[src/rtl/ps2_key_input_pkg.sv]
// Shared scan-code constants, frame FSM encoding and parity helper for the
// PS/2 keyboard receiver.
package ps2_key_input_pkg;

    localparam logic [7:0] SC_EXT   = 8'hE0;
    localparam logic [7:0] SC_BRK   = 8'hF0;
    localparam logic [7:0] SC_SPACE = 8'h29;
    localparam logic [7:0] SC_UP    = 8'h75;
    localparam logic [7:0] SC_DOWN  = 8'h72;
    localparam logic [7:0] SC_ENTER = 8'h5A;

    typedef enum logic [1:0] {
        ST_IDLE   = 2'd0,
        ST_DATA   = 2'd1,
        ST_PARITY = 2'd2,
        ST_STOP   = 2'd3
    } frame_state_e;

    // PS/2 uses odd parity over the data byte plus the parity bit.
    function automatic logic odd_parity_ok(input logic [7:0] data, input logic par);
        return ^{data, par};
    endfunction

endpackage

[src/rtl/ps2_key_input_line_filter.sv]
// Synchronizes both PS/2 lines, deglitches ps2_clk and emits a one-cycle
// pulse when the filtered clock falls.
module ps2_line_filter #(
    parameter int FILTER_LEN = 8
) (
    input  logic clk,
    input  logic rst_n,
    input  logic ps2_clk_i,
    input  logic ps2_data_i,
    output logic data_o,
    output logic fall_o
);

    localparam int CNT_W = $clog2(FILTER_LEN + 1);
    localparam logic [CNT_W-1:0] CNT_LAST = CNT_W'(FILTER_LEN - 1);

    logic [1:0] raw_w;
    logic [1:0] sync_w;

    assign raw_w = {ps2_data_i, ps2_clk_i};

    // Bit 0 is the clock line, bit 1 the data line; both idle high.
    genvar gi;
    generate
        for (gi = 0; gi < 2; gi++) begin : g_sync
            logic meta_q;
            logic sync_q;
            always_ff @(posedge clk) begin
                if (!rst_n) begin
                    meta_q <= 1'b1;
                    sync_q <= 1'b1;
                end else begin
                    meta_q <= raw_w[gi];
                    sync_q <= meta_q;
                end
            end
            assign sync_w[gi] = sync_q;
        end
    endgenerate

    logic [CNT_W-1:0] cnt_q, cnt_d;
    logic             filt_q, filt_d;
    logic             fall_q, fall_d;

    always_comb begin
        cnt_d  = '0;
        filt_d = filt_q;
        fall_d = 1'b0;
        if (sync_w[0] != filt_q) begin
            if (cnt_q == CNT_LAST) begin
                filt_d = sync_w[0];
                fall_d = filt_q;
            end else begin
                cnt_d = cnt_q + CNT_W'(1);
            end
        end
    end

    always_ff @(posedge clk) begin
        if (!rst_n) begin
            cnt_q  <= '0;
            filt_q <= 1'b1;
            fall_q <= 1'b0;
        end else begin
            cnt_q  <= cnt_d;
            filt_q <= filt_d;
            fall_q <= fall_d;
        end
    end

    assign data_o = sync_w[1];
    assign fall_o = fall_q;

endmodule

[src/rtl/ps2_key_input.sv]
// PS/2 keyboard receiver: deframes 11-bit frames, tracks E0/F0 prefixes and
// reports scan codes plus held levels for the jump, duck and start keys.
module ps2_key_input
    import ps2_key_input_pkg::*;
#(
    parameter int         FILTER_LEN = 8,
    parameter int         TIMEOUT    = 50000,
    parameter logic [7:0] CODE_JUMP  = SC_SPACE,
    parameter logic [7:0] CODE_UP    = SC_UP,
    parameter logic [7:0] CODE_DOWN  = SC_DOWN,
    parameter logic [7:0] CODE_START = SC_ENTER
) (
    input  logic       clk,
    input  logic       rst_n,
    input  logic       ps2_clk,
    input  logic       ps2_data,
    output logic [7:0] code,
    output logic       code_ext,
    output logic       code_break,
    output logic       code_valid,
    output logic       frame_err,
    output logic       key_up,
    output logic       key_down,
    output logic       key_start
);

    localparam int TMO_W = $clog2(TIMEOUT + 1);
    localparam logic [TMO_W-1:0] TMO_LAST = TMO_W'(TIMEOUT - 1);

    logic data_s;
    logic fall;

    ps2_line_filter #(.FILTER_LEN(FILTER_LEN)) u_line_filter (
        .clk       (clk),
        .rst_n     (rst_n),
        .ps2_clk_i (ps2_clk),
        .ps2_data_i(ps2_data),
        .data_o    (data_s),
        .fall_o    (fall)
    );

    frame_state_e     state_q, state_d;
    logic [2:0]       bit_cnt_q, bit_cnt_d;
    logic [7:0]       shift_q, shift_d;
    logic             parity_q, parity_d;
    logic [TMO_W-1:0] tmo_q, tmo_d;
    logic             ext_q, ext_d;
    logic             brk_q, brk_d;
    logic [7:0]       code_q, code_d;
    logic             code_ext_q, code_ext_d;
    logic             code_break_q, code_break_d;
    logic             code_valid_q, code_valid_d;
    logic             frame_err_q, frame_err_d;
    logic             key_up_q, key_up_d;
    logic             key_down_q, key_down_d;
    logic             key_start_q, key_start_d;
    logic             accept;

    always_comb begin
        state_d      = state_q;
        bit_cnt_d    = bit_cnt_q;
        shift_d      = shift_q;
        parity_d     = parity_q;
        ext_d        = ext_q;
        brk_d        = brk_q;
        code_d       = code_q;
        code_ext_d   = code_ext_q;
        code_break_d = code_break_q;
        code_valid_d = 1'b0;
        frame_err_d  = 1'b0;
        key_up_d     = key_up_q;
        key_down_d   = key_down_q;
        key_start_d  = key_start_q;
        accept       = 1'b0;

        if (state_q == ST_IDLE || fall) begin
            tmo_d = '0;
        end else begin
            tmo_d = tmo_q + TMO_W'(1);
        end

        unique case (state_q)
            ST_IDLE: begin
                if (fall) begin
                    if (!data_s) begin
                        state_d   = ST_DATA;
                        bit_cnt_d = 3'd0;
                    end else begin
                        frame_err_d = 1'b1;
                    end
                end
            end
            ST_DATA: begin
                if (fall) begin
                    shift_d = {data_s, shift_q[7:1]};
                    if (bit_cnt_q == 3'd7) begin
                        state_d = ST_PARITY;
                    end else begin
                        bit_cnt_d = bit_cnt_q + 3'd1;
                    end
                end
            end
            ST_PARITY: begin
                if (fall) begin
                    parity_d = data_s;
                    state_d  = ST_STOP;
                end
            end
            ST_STOP: begin
                if (fall) begin
                    if (data_s && odd_parity_ok(shift_q, parity_q)) begin
                        accept = 1'b1;
                    end else begin
                        frame_err_d = 1'b1;
                    end
                    state_d = ST_IDLE;
                end
            end
        endcase

        // A stalled frame also drops any half-received prefix sequence.
        if (state_q != ST_IDLE && !fall && tmo_q == TMO_LAST) begin
            frame_err_d = 1'b1;
            state_d     = ST_IDLE;
            ext_d       = 1'b0;
            brk_d       = 1'b0;
            tmo_d       = '0;
        end

        if (accept) begin
            if (shift_q == SC_EXT) begin
                ext_d = 1'b1;
            end else if (shift_q == SC_BRK) begin
                brk_d = 1'b1;
            end else begin
                code_valid_d = 1'b1;
                code_d       = shift_q;
                code_ext_d   = ext_q;
                code_break_d = brk_q;
                ext_d        = 1'b0;
                brk_d        = 1'b0;
                if ((shift_q == CODE_JUMP && !ext_q) || (shift_q == CODE_UP && ext_q)) begin
                    key_up_d = !brk_q;
                end
                if (shift_q == CODE_DOWN && ext_q) begin
                    key_down_d = !brk_q;
                end
                if (shift_q == CODE_START && !ext_q) begin
                    key_start_d = !brk_q;
                end
            end
        end
    end

    always_ff @(posedge clk) begin
        if (!rst_n) begin
            state_q      <= ST_IDLE;
            bit_cnt_q    <= 3'd0;
            shift_q      <= 8'd0;
            parity_q     <= 1'b0;
            tmo_q        <= '0;
            ext_q        <= 1'b0;
            brk_q        <= 1'b0;
            code_q       <= 8'd0;
            code_ext_q   <= 1'b0;
            code_break_q <= 1'b0;
            code_valid_q <= 1'b0;
            frame_err_q  <= 1'b0;
            key_up_q     <= 1'b0;
            key_down_q   <= 1'b0;
            key_start_q  <= 1'b0;
        end else begin
            state_q      <= state_d;
            bit_cnt_q    <= bit_cnt_d;
            shift_q      <= shift_d;
            parity_q     <= parity_d;
            tmo_q        <= tmo_d;
            ext_q        <= ext_d;
            brk_q        <= brk_d;
            code_q       <= code_d;
            code_ext_q   <= code_ext_d;
            code_break_q <= code_break_d;
            code_valid_q <= code_valid_d;
            frame_err_q  <= frame_err_d;
            key_up_q     <= key_up_d;
            key_down_q   <= key_down_d;
            key_start_q  <= key_start_d;
        end
    end

    assign code       = code_q;
    assign code_ext   = code_ext_q;
    assign code_break = code_break_q;
    assign code_valid = code_valid_q;
    assign frame_err  = frame_err_q;
    assign key_up     = key_up_q;
    assign key_down   = key_down_q;
    assign key_start  = key_start_q;

endmodule

[config.mk]
export PLATFORM = asap7
export DESIGN_NAME = ps2_key_input
export DESIGN_NICKNAME = d
export VERILOG_FILES = /design/src/rtl/ps2_key_input_pkg.sv /design/src/rtl/ps2_key_input_line_filter.sv /design/src/rtl/ps2_key_input.sv
export SDC_FILE = /design/constraint.sdc
export NUM_CORES = 1
export LEC_CHECK = 0
export CORE_ASPECT_RATIO = 0.8
export CORE_MARGIN = 1
export CORE_UTILIZATION = 56
export CORNER = BC
export DETAILED_ROUTE_END_ITERATION = 8
export DONT_BUFFER_PORTS = 1
export HOLD_SLACK_MARGIN = 8.0
export PLACE_DENSITY = 0.84
export SLEW_MARGIN = 30
export SYNTH_ARGS = -nofsm -noshare
export SYNTH_HDL_FRONTEND = slang
export SYNTH_SLANG_ARGS = --single-unit
[constraint.sdc]
# times in ps, capacitances in fF
create_clock -name clk -period 230 [get_ports clk]
set_clock_uncertainty 20 [all_clocks]
set_input_delay 46 -clock clk [delete_from_list [all_inputs] [get_ports clk]]
set_output_delay 46 -clock clk [all_outputs]
set_load 2 [all_outputs]
* Word-level counts from Yosys, hierarchy flattened
Cells that the tools add are included.
** Operators by class
- Add/sub/neg operators :: 3
- $mul :: 0
- Div/mod/pow operators :: 0
- $lt $le $gt $ge :: 0
- Eq/ne operators :: 20
- Shifts and indexed selects :: 0
- Mux-type cells :: 30
- Bitwise operators :: 5
- Reduce and logical (&&, ||, !) cells :: 30
** Operator list (number)
- 8-bit by 7-bit equality test with 1-bit output (second input constant) :: 3
- 1-bit 2-to-1 mux :: 17
- 16-bit by 1-bit adder with 16-bit output (second input constant) :: 1
- 16-bit equality test (second input constant) :: 1
- 8-bit equality test (second input constant) :: 2
- 2-bit 2-to-1 mux :: 6
- 3-bit 2-to-1 mux :: 4
- 4-bit AND reduction :: 3
- 3-bit OR reduction :: 3
- 9-bit XOR reduction :: 1
- 8-bit by 6-bit equality test with 1-bit output (second input constant) :: 1
- 2-bit by 1-bit inequality test with 1-bit output (second input constant) :: 4
- 2-bit case mux with 4 select lines :: 1
- 1-bit logical AND :: 7
- 2-bit inequality test (second input constant) :: 3
- 3-bit case mux with 2 select lines :: 1
- 2-bit AND reduction :: 3
- 3-bit AND reduction :: 2
- 6-bit AND reduction :: 1
- 1-bit NOT :: 5
- 5-bit AND reduction :: 1
- 4-bit by 1-bit adder with 4-bit output (second input constant) :: 1
- 2-bit equality test (second input constant) :: 2
- 4-bit by 3-bit equality test with 1-bit output (second input constant) :: 1
- 10 further kinds :: 14
** Storage, ports and cells
- Bits in registers :: 57
- Latch bits :: 0
- Bits in writable memories :: 0
- Bits in read-only memories :: 0
- Input port bits :: 4
- Output and inout bits :: 15
- Word-level logic and storage cells :: 110
- Memories :: 0

* Logic depth before layout (Yosys ltp)
- Depth after elaboration :: 7
- Mapped depth :: 7
- Gate-level depth less buffers :: 6

* Cells and area by module
From an unflattened synthesis, not the netlist that was laid out.
** Second synthesis, totals
- Cell total of the unflattened synthesis :: 287
- Area total of the unflattened synthesis :: 38.068 µm²
** By module, submodules not included
- ps2_key_input :: times used 1, cells an instance 252, area each 32.718 µm², sequential area each 13.705 µm²
- ps2_line_filter :: times used 1, cells an instance 35, area each 5.351 µm², sequential area each 2.916 µm²

* Worst setup path before layout
No wires, ideal clock.
- Path kind :: register to register
- Start :: reg tmo_q[0]
- End :: reg tmo_q[14]
- Library setup time :: 14.9 ps
- Arrival :: 217.2 ps
- Data required time :: 195.1 ps
- Path slack :: -22.1 ps
- Cell stages (with the launch flop) :: 7
- Buffers on the path :: 0
- Period minus slack after synthesis :: 252.1 ps
- Cells stage by stage :: DFFHQNx1 OR5x1 OR5x1 OR3x2 OR2x6 XOR2x2 AND2x4
** On the way
- Cells in the longest elaborated chain, start to end :: 3
- Elaborated cells on any way between the ends :: 4
- Classes of those cells :: add/sub: 1; eq/ne: 1; reduce/logical: 2
** RTL lines
- from (decl) :: line ps2_key_input.sv:46 : logic [TMO_W-1:0] tmo_q, tmo_d;
- from (signal assigned) :: line ps2_key_input.sv:177 : tmo_q <= tmo_d;
- parallel branches: the longest is 3 deep, another holds 16-bit by 1-bit adder with 16-bit output
Parallel ways; which one is timed is not known.
A chain may end at the register's enable or synchronous reset.

* Worst setup path in the final report
Same ends and word-level chain as after synthesis.

==> flow_metrics.env <==
export IMPL_fin_crit_sh_pct=104.5
export IMPL_slew_headroom_pct=87.52
export IMPL_synthTopCellsByCount="DFFHQNx1, INVx1, NAND2x1"
export IMPL_p_leak_nw=35.69
export IMPL_worstPathMaxFanout=5
export IMPL_hp_start="rst_n"
export IMPL_reg2reg_depth=6
export IMPL_portBuffers=0
export IMPL_syn_area_um2=37.86
export IMPL_setup_violations=14
export IMPL_yosys_area_top_type="DFFHQNx1"
export IMPL_cts_sinks=57
export IMPL_grt_pass1_vias=2573
export IMPL_wire_per_inst_um=1.630
export IMPL_syn_area_per_cell_um2=0.1338
export IMPL_min_path_cells=1
export IMPL_vias=2874
export IMPL_rows=26
export IMPL_worst_slack_ps=-10.27
export IMPL_cp_arrival_ps=257
export IMPL_nNetsFinal=383
export IMPL_worstReg2RegStart="tmo_q[0]$_SDFF_PP0_"
export IMPL_max_freq_ghz=4.162
export IMPL_final_area_um2=48.20
export IMPL_crit_type="reg -> reg"
export IMPL_hold_viol_final=3
export IMPL_wirelength_um=709
export IMPL_total_power_mw=0.6573
export IMPL_routed_via_density=6.607
export IMPL_finalSetupTns_ps=-42.36
export IMPL_status="complete, but fails checks"
export IMPL_post_dp_hpwl_um=430.4
export IMPL_fill_cells=261
export IMPL_startpoint_type="flip-flop"
export IMPL_cts_tree="built"
export IMPL_drtIter0Drc=54
export IMPL_slew_violations=0
export IMPL_cts_made_buffers=9
export IMPL_dr_pass1_iters=3
export IMPL_cts_buffer_depth=2
export IMPL_die_h_um=9.354
export IMPL_gp_congestion=0.5491
export IMPL_synth_seq_area_share_pct=43.90
export IMPL_r2r_slack_ps=-10
export IMPL_clock_latency_ps=45
export IMPL_peakVddDrop_mv=3.741
export IMPL_area_growth_pct=27.30
export IMPL_synth_top_area_share_pct=43.90
export IMPL_worstHoldEndpoint="ext_q$_SDFF_PN0_"
export IMPL_pre_cts_slack_ps=-10.96
export IMPL_yosysUniqueCellTypes=31
export IMPL_grt_use_total_pct=8.373
export IMPL_die_area_um2=104.7
export IMPL_drc_errors=0
export IMPL_antenna_left=0
export IMPL_worstReg2RegEnd="tmo_q[14]$_SDFF_PP0_"
export IMPL_core_um2=64.06
export IMPL_postSynth_asyncResetShare_pct=0
export IMPL_p_per_area_nw_per_um2=13640
export IMPL_cts_root_buffer="BUFx2"
export IMPL_hold_slack_ps=-12.94
export IMPL_synth_seq_cells=57
export IMPL_diodes=0
export IMPL_clk_pin_slew_ps=20
export IMPL_die_width_um=11.19
export IMPL_period_minus_slack_ps=240.3
export IMPL_dpl_cell_area_um2=41.55
export IMPL_endpoint_kind="flip-flop"
export IMPL_hold_class="in -> reg"
export IMPL_ys_top_cells_by_area="DFFHQNx1, OA211x2, NAND2x1, AND3x1, INVx1"
export IMPL_required_ps=246
export IMPL_grt_pass1_wl_mm=1.117
export IMPL_grt_overflow_total=0
export IMPL_start_util_pct=59.10
export IMPL_synth_most_common_cell="DFFHQNx1"
export IMPL_drv_cap=0
export IMPL_synth_warnings=1
export IMPL_synthFlopType="DFFHQNx1"
export IMPL_synth_nets=287
export IMPL_htreeDepth=3
export IMPL_pin_count=19
export IMPL_rsz0062_at_grt="true"
export IMPL_violations="negative hold slack, negative setup slack"
export IMPL_worst_pin_slew_ps=39.92
export IMPL_grt_max_degree=37
export IMPL_synthCells=283
export IMPL_drive_above_1_share_pct=47.00
==> critical path: stages (launching register included) <==
cell and delay [ps]:
DFFHQNx1 40, OR5x1 45, OR5x1 38, OR3x2 29, OR2x6 21, XOR2x2 24, AND2x4 13
==> flip-flops by register name, indices dropped and copies added, names as in the netlist, 2 cells and up <==
register                     count
u_line_filter.cnt_q              4
u_line_filter.g_sync.meta_q      2
bit_cnt_q                        3
state_q                          2
tmo_q                           16
shift_q                          8
code                             8
==> per-layer routing <==
layer	vias to the layer above	global-route usage, %	routed length [µm]
M1	1171	-	-
M2	1531	18.81	276
M3	152	16.19	346
M4	20	3.388	71
M5	0	2.421	14
M6	0	0	0
M7	-	0	0
==> where the power goes <==
part | internal, mW | switching (mW)
clock | 0.138 | 0.135
sequential | 0.372 | 0.00108
combinational | 0.00720 | 0.00390
total | 0.517 | 0.140
==> logic make-up after synthesis <==
| family | count (synthesis) | share of synthesized area [%] |
|---|---|---|
| AO/OA/AOI/OAI | 55 | 16.29 |
| AND/OR/NAND/NOR | 105 | 26.92 |
| buffers and inverters | 53 | 7.393 |
| XOR/XNOR | 13 | 5.506 |
| flip-flops | 57 | 43.90 |
==> worst max-delay path by stage <==
stage | start | cells past startpoint | slack (ps) | to
2_1_floorplan | tmo_q[0]$_SDFF_PP0_ | 6 | -22 | tmo_q[14]$_SDFF_PP0_
3_3_place_gp | tmo_q[4]$_SDFF_PP0_ | 6 | -9 | tmo_q[14]$_SDFF_PP0_
3_5_place_dp | tmo_q[4]$_SDFF_PP0_ | 6 | -11 | tmo_q[14]$_SDFF_PP0_
4_1_cts | tmo_q[4]$_SDFF_PP0_ | 6 | -8 | tmo_q[14]$_SDFF_PP0_
5_1_grt | tmo_q[0]$_SDFF_PP0_ | 6 | -12 | tmo_q[14]$_SDFF_PP0_
6_report | tmo_q[0]$_SDFF_PP0_ | 6 | -10 | tmo_q[14]$_SDFF_PP0_
==> cell usage in the layout (no fill, tap or decap), types with 7 or more instances in the layout <==
cell type | synthesis | final
AND3x1 | 20 | 20
BUFx3 | 2 | 32
AND3x2 | 7 | 7
DFFHQNx1 | 57 | 55
INVx1 | 40 | 40
AO21x1 | 14 | 14
OA211x2 | 24 | 24
BUFx2 | 10 | 70
OR3x1 | 12 | 12
NAND2x1 | 25 | 24
XNOR2x2 | 8 | 8
==> metrics by stage <==
stage | cells | hold WS, ps | util, %
4_1_cts | 426 | -19.28 | 73.74
2_1_floorplan | 283 | 10.38 | -
3_5_place_dp | 354 | 10.83 | 64.86
5_1_grt | 435 | -20.61 | 75.24
6_report | 435 | -12.94 | 75.24
3_3_place_gp | 354 | 10.51 | 64.86
==> cell type report <==
type	instances	area (µm²)	area share, %
clock buffer	14	1.429	2.964
sequential	57	16.65	34.54
clock inverter	1	0.07290	0.1512
tap	52	1.516	3.146
multi-input combinational	174	18.88	39.17
timing repair buffer	97	7.902	16.39
inverter	40	1.750	3.630
==> timing repair <==
action,in CTS,in global routing
hold buffers,55,5
gates cloned,0,2
hold endpoints to repair,48,36
pin swaps,0,13
setup buffers,2,2
setup endpoints to repair,3,22
gates resized for setup,0,7
No activity file was read; power rests on OpenSTA's default activity.
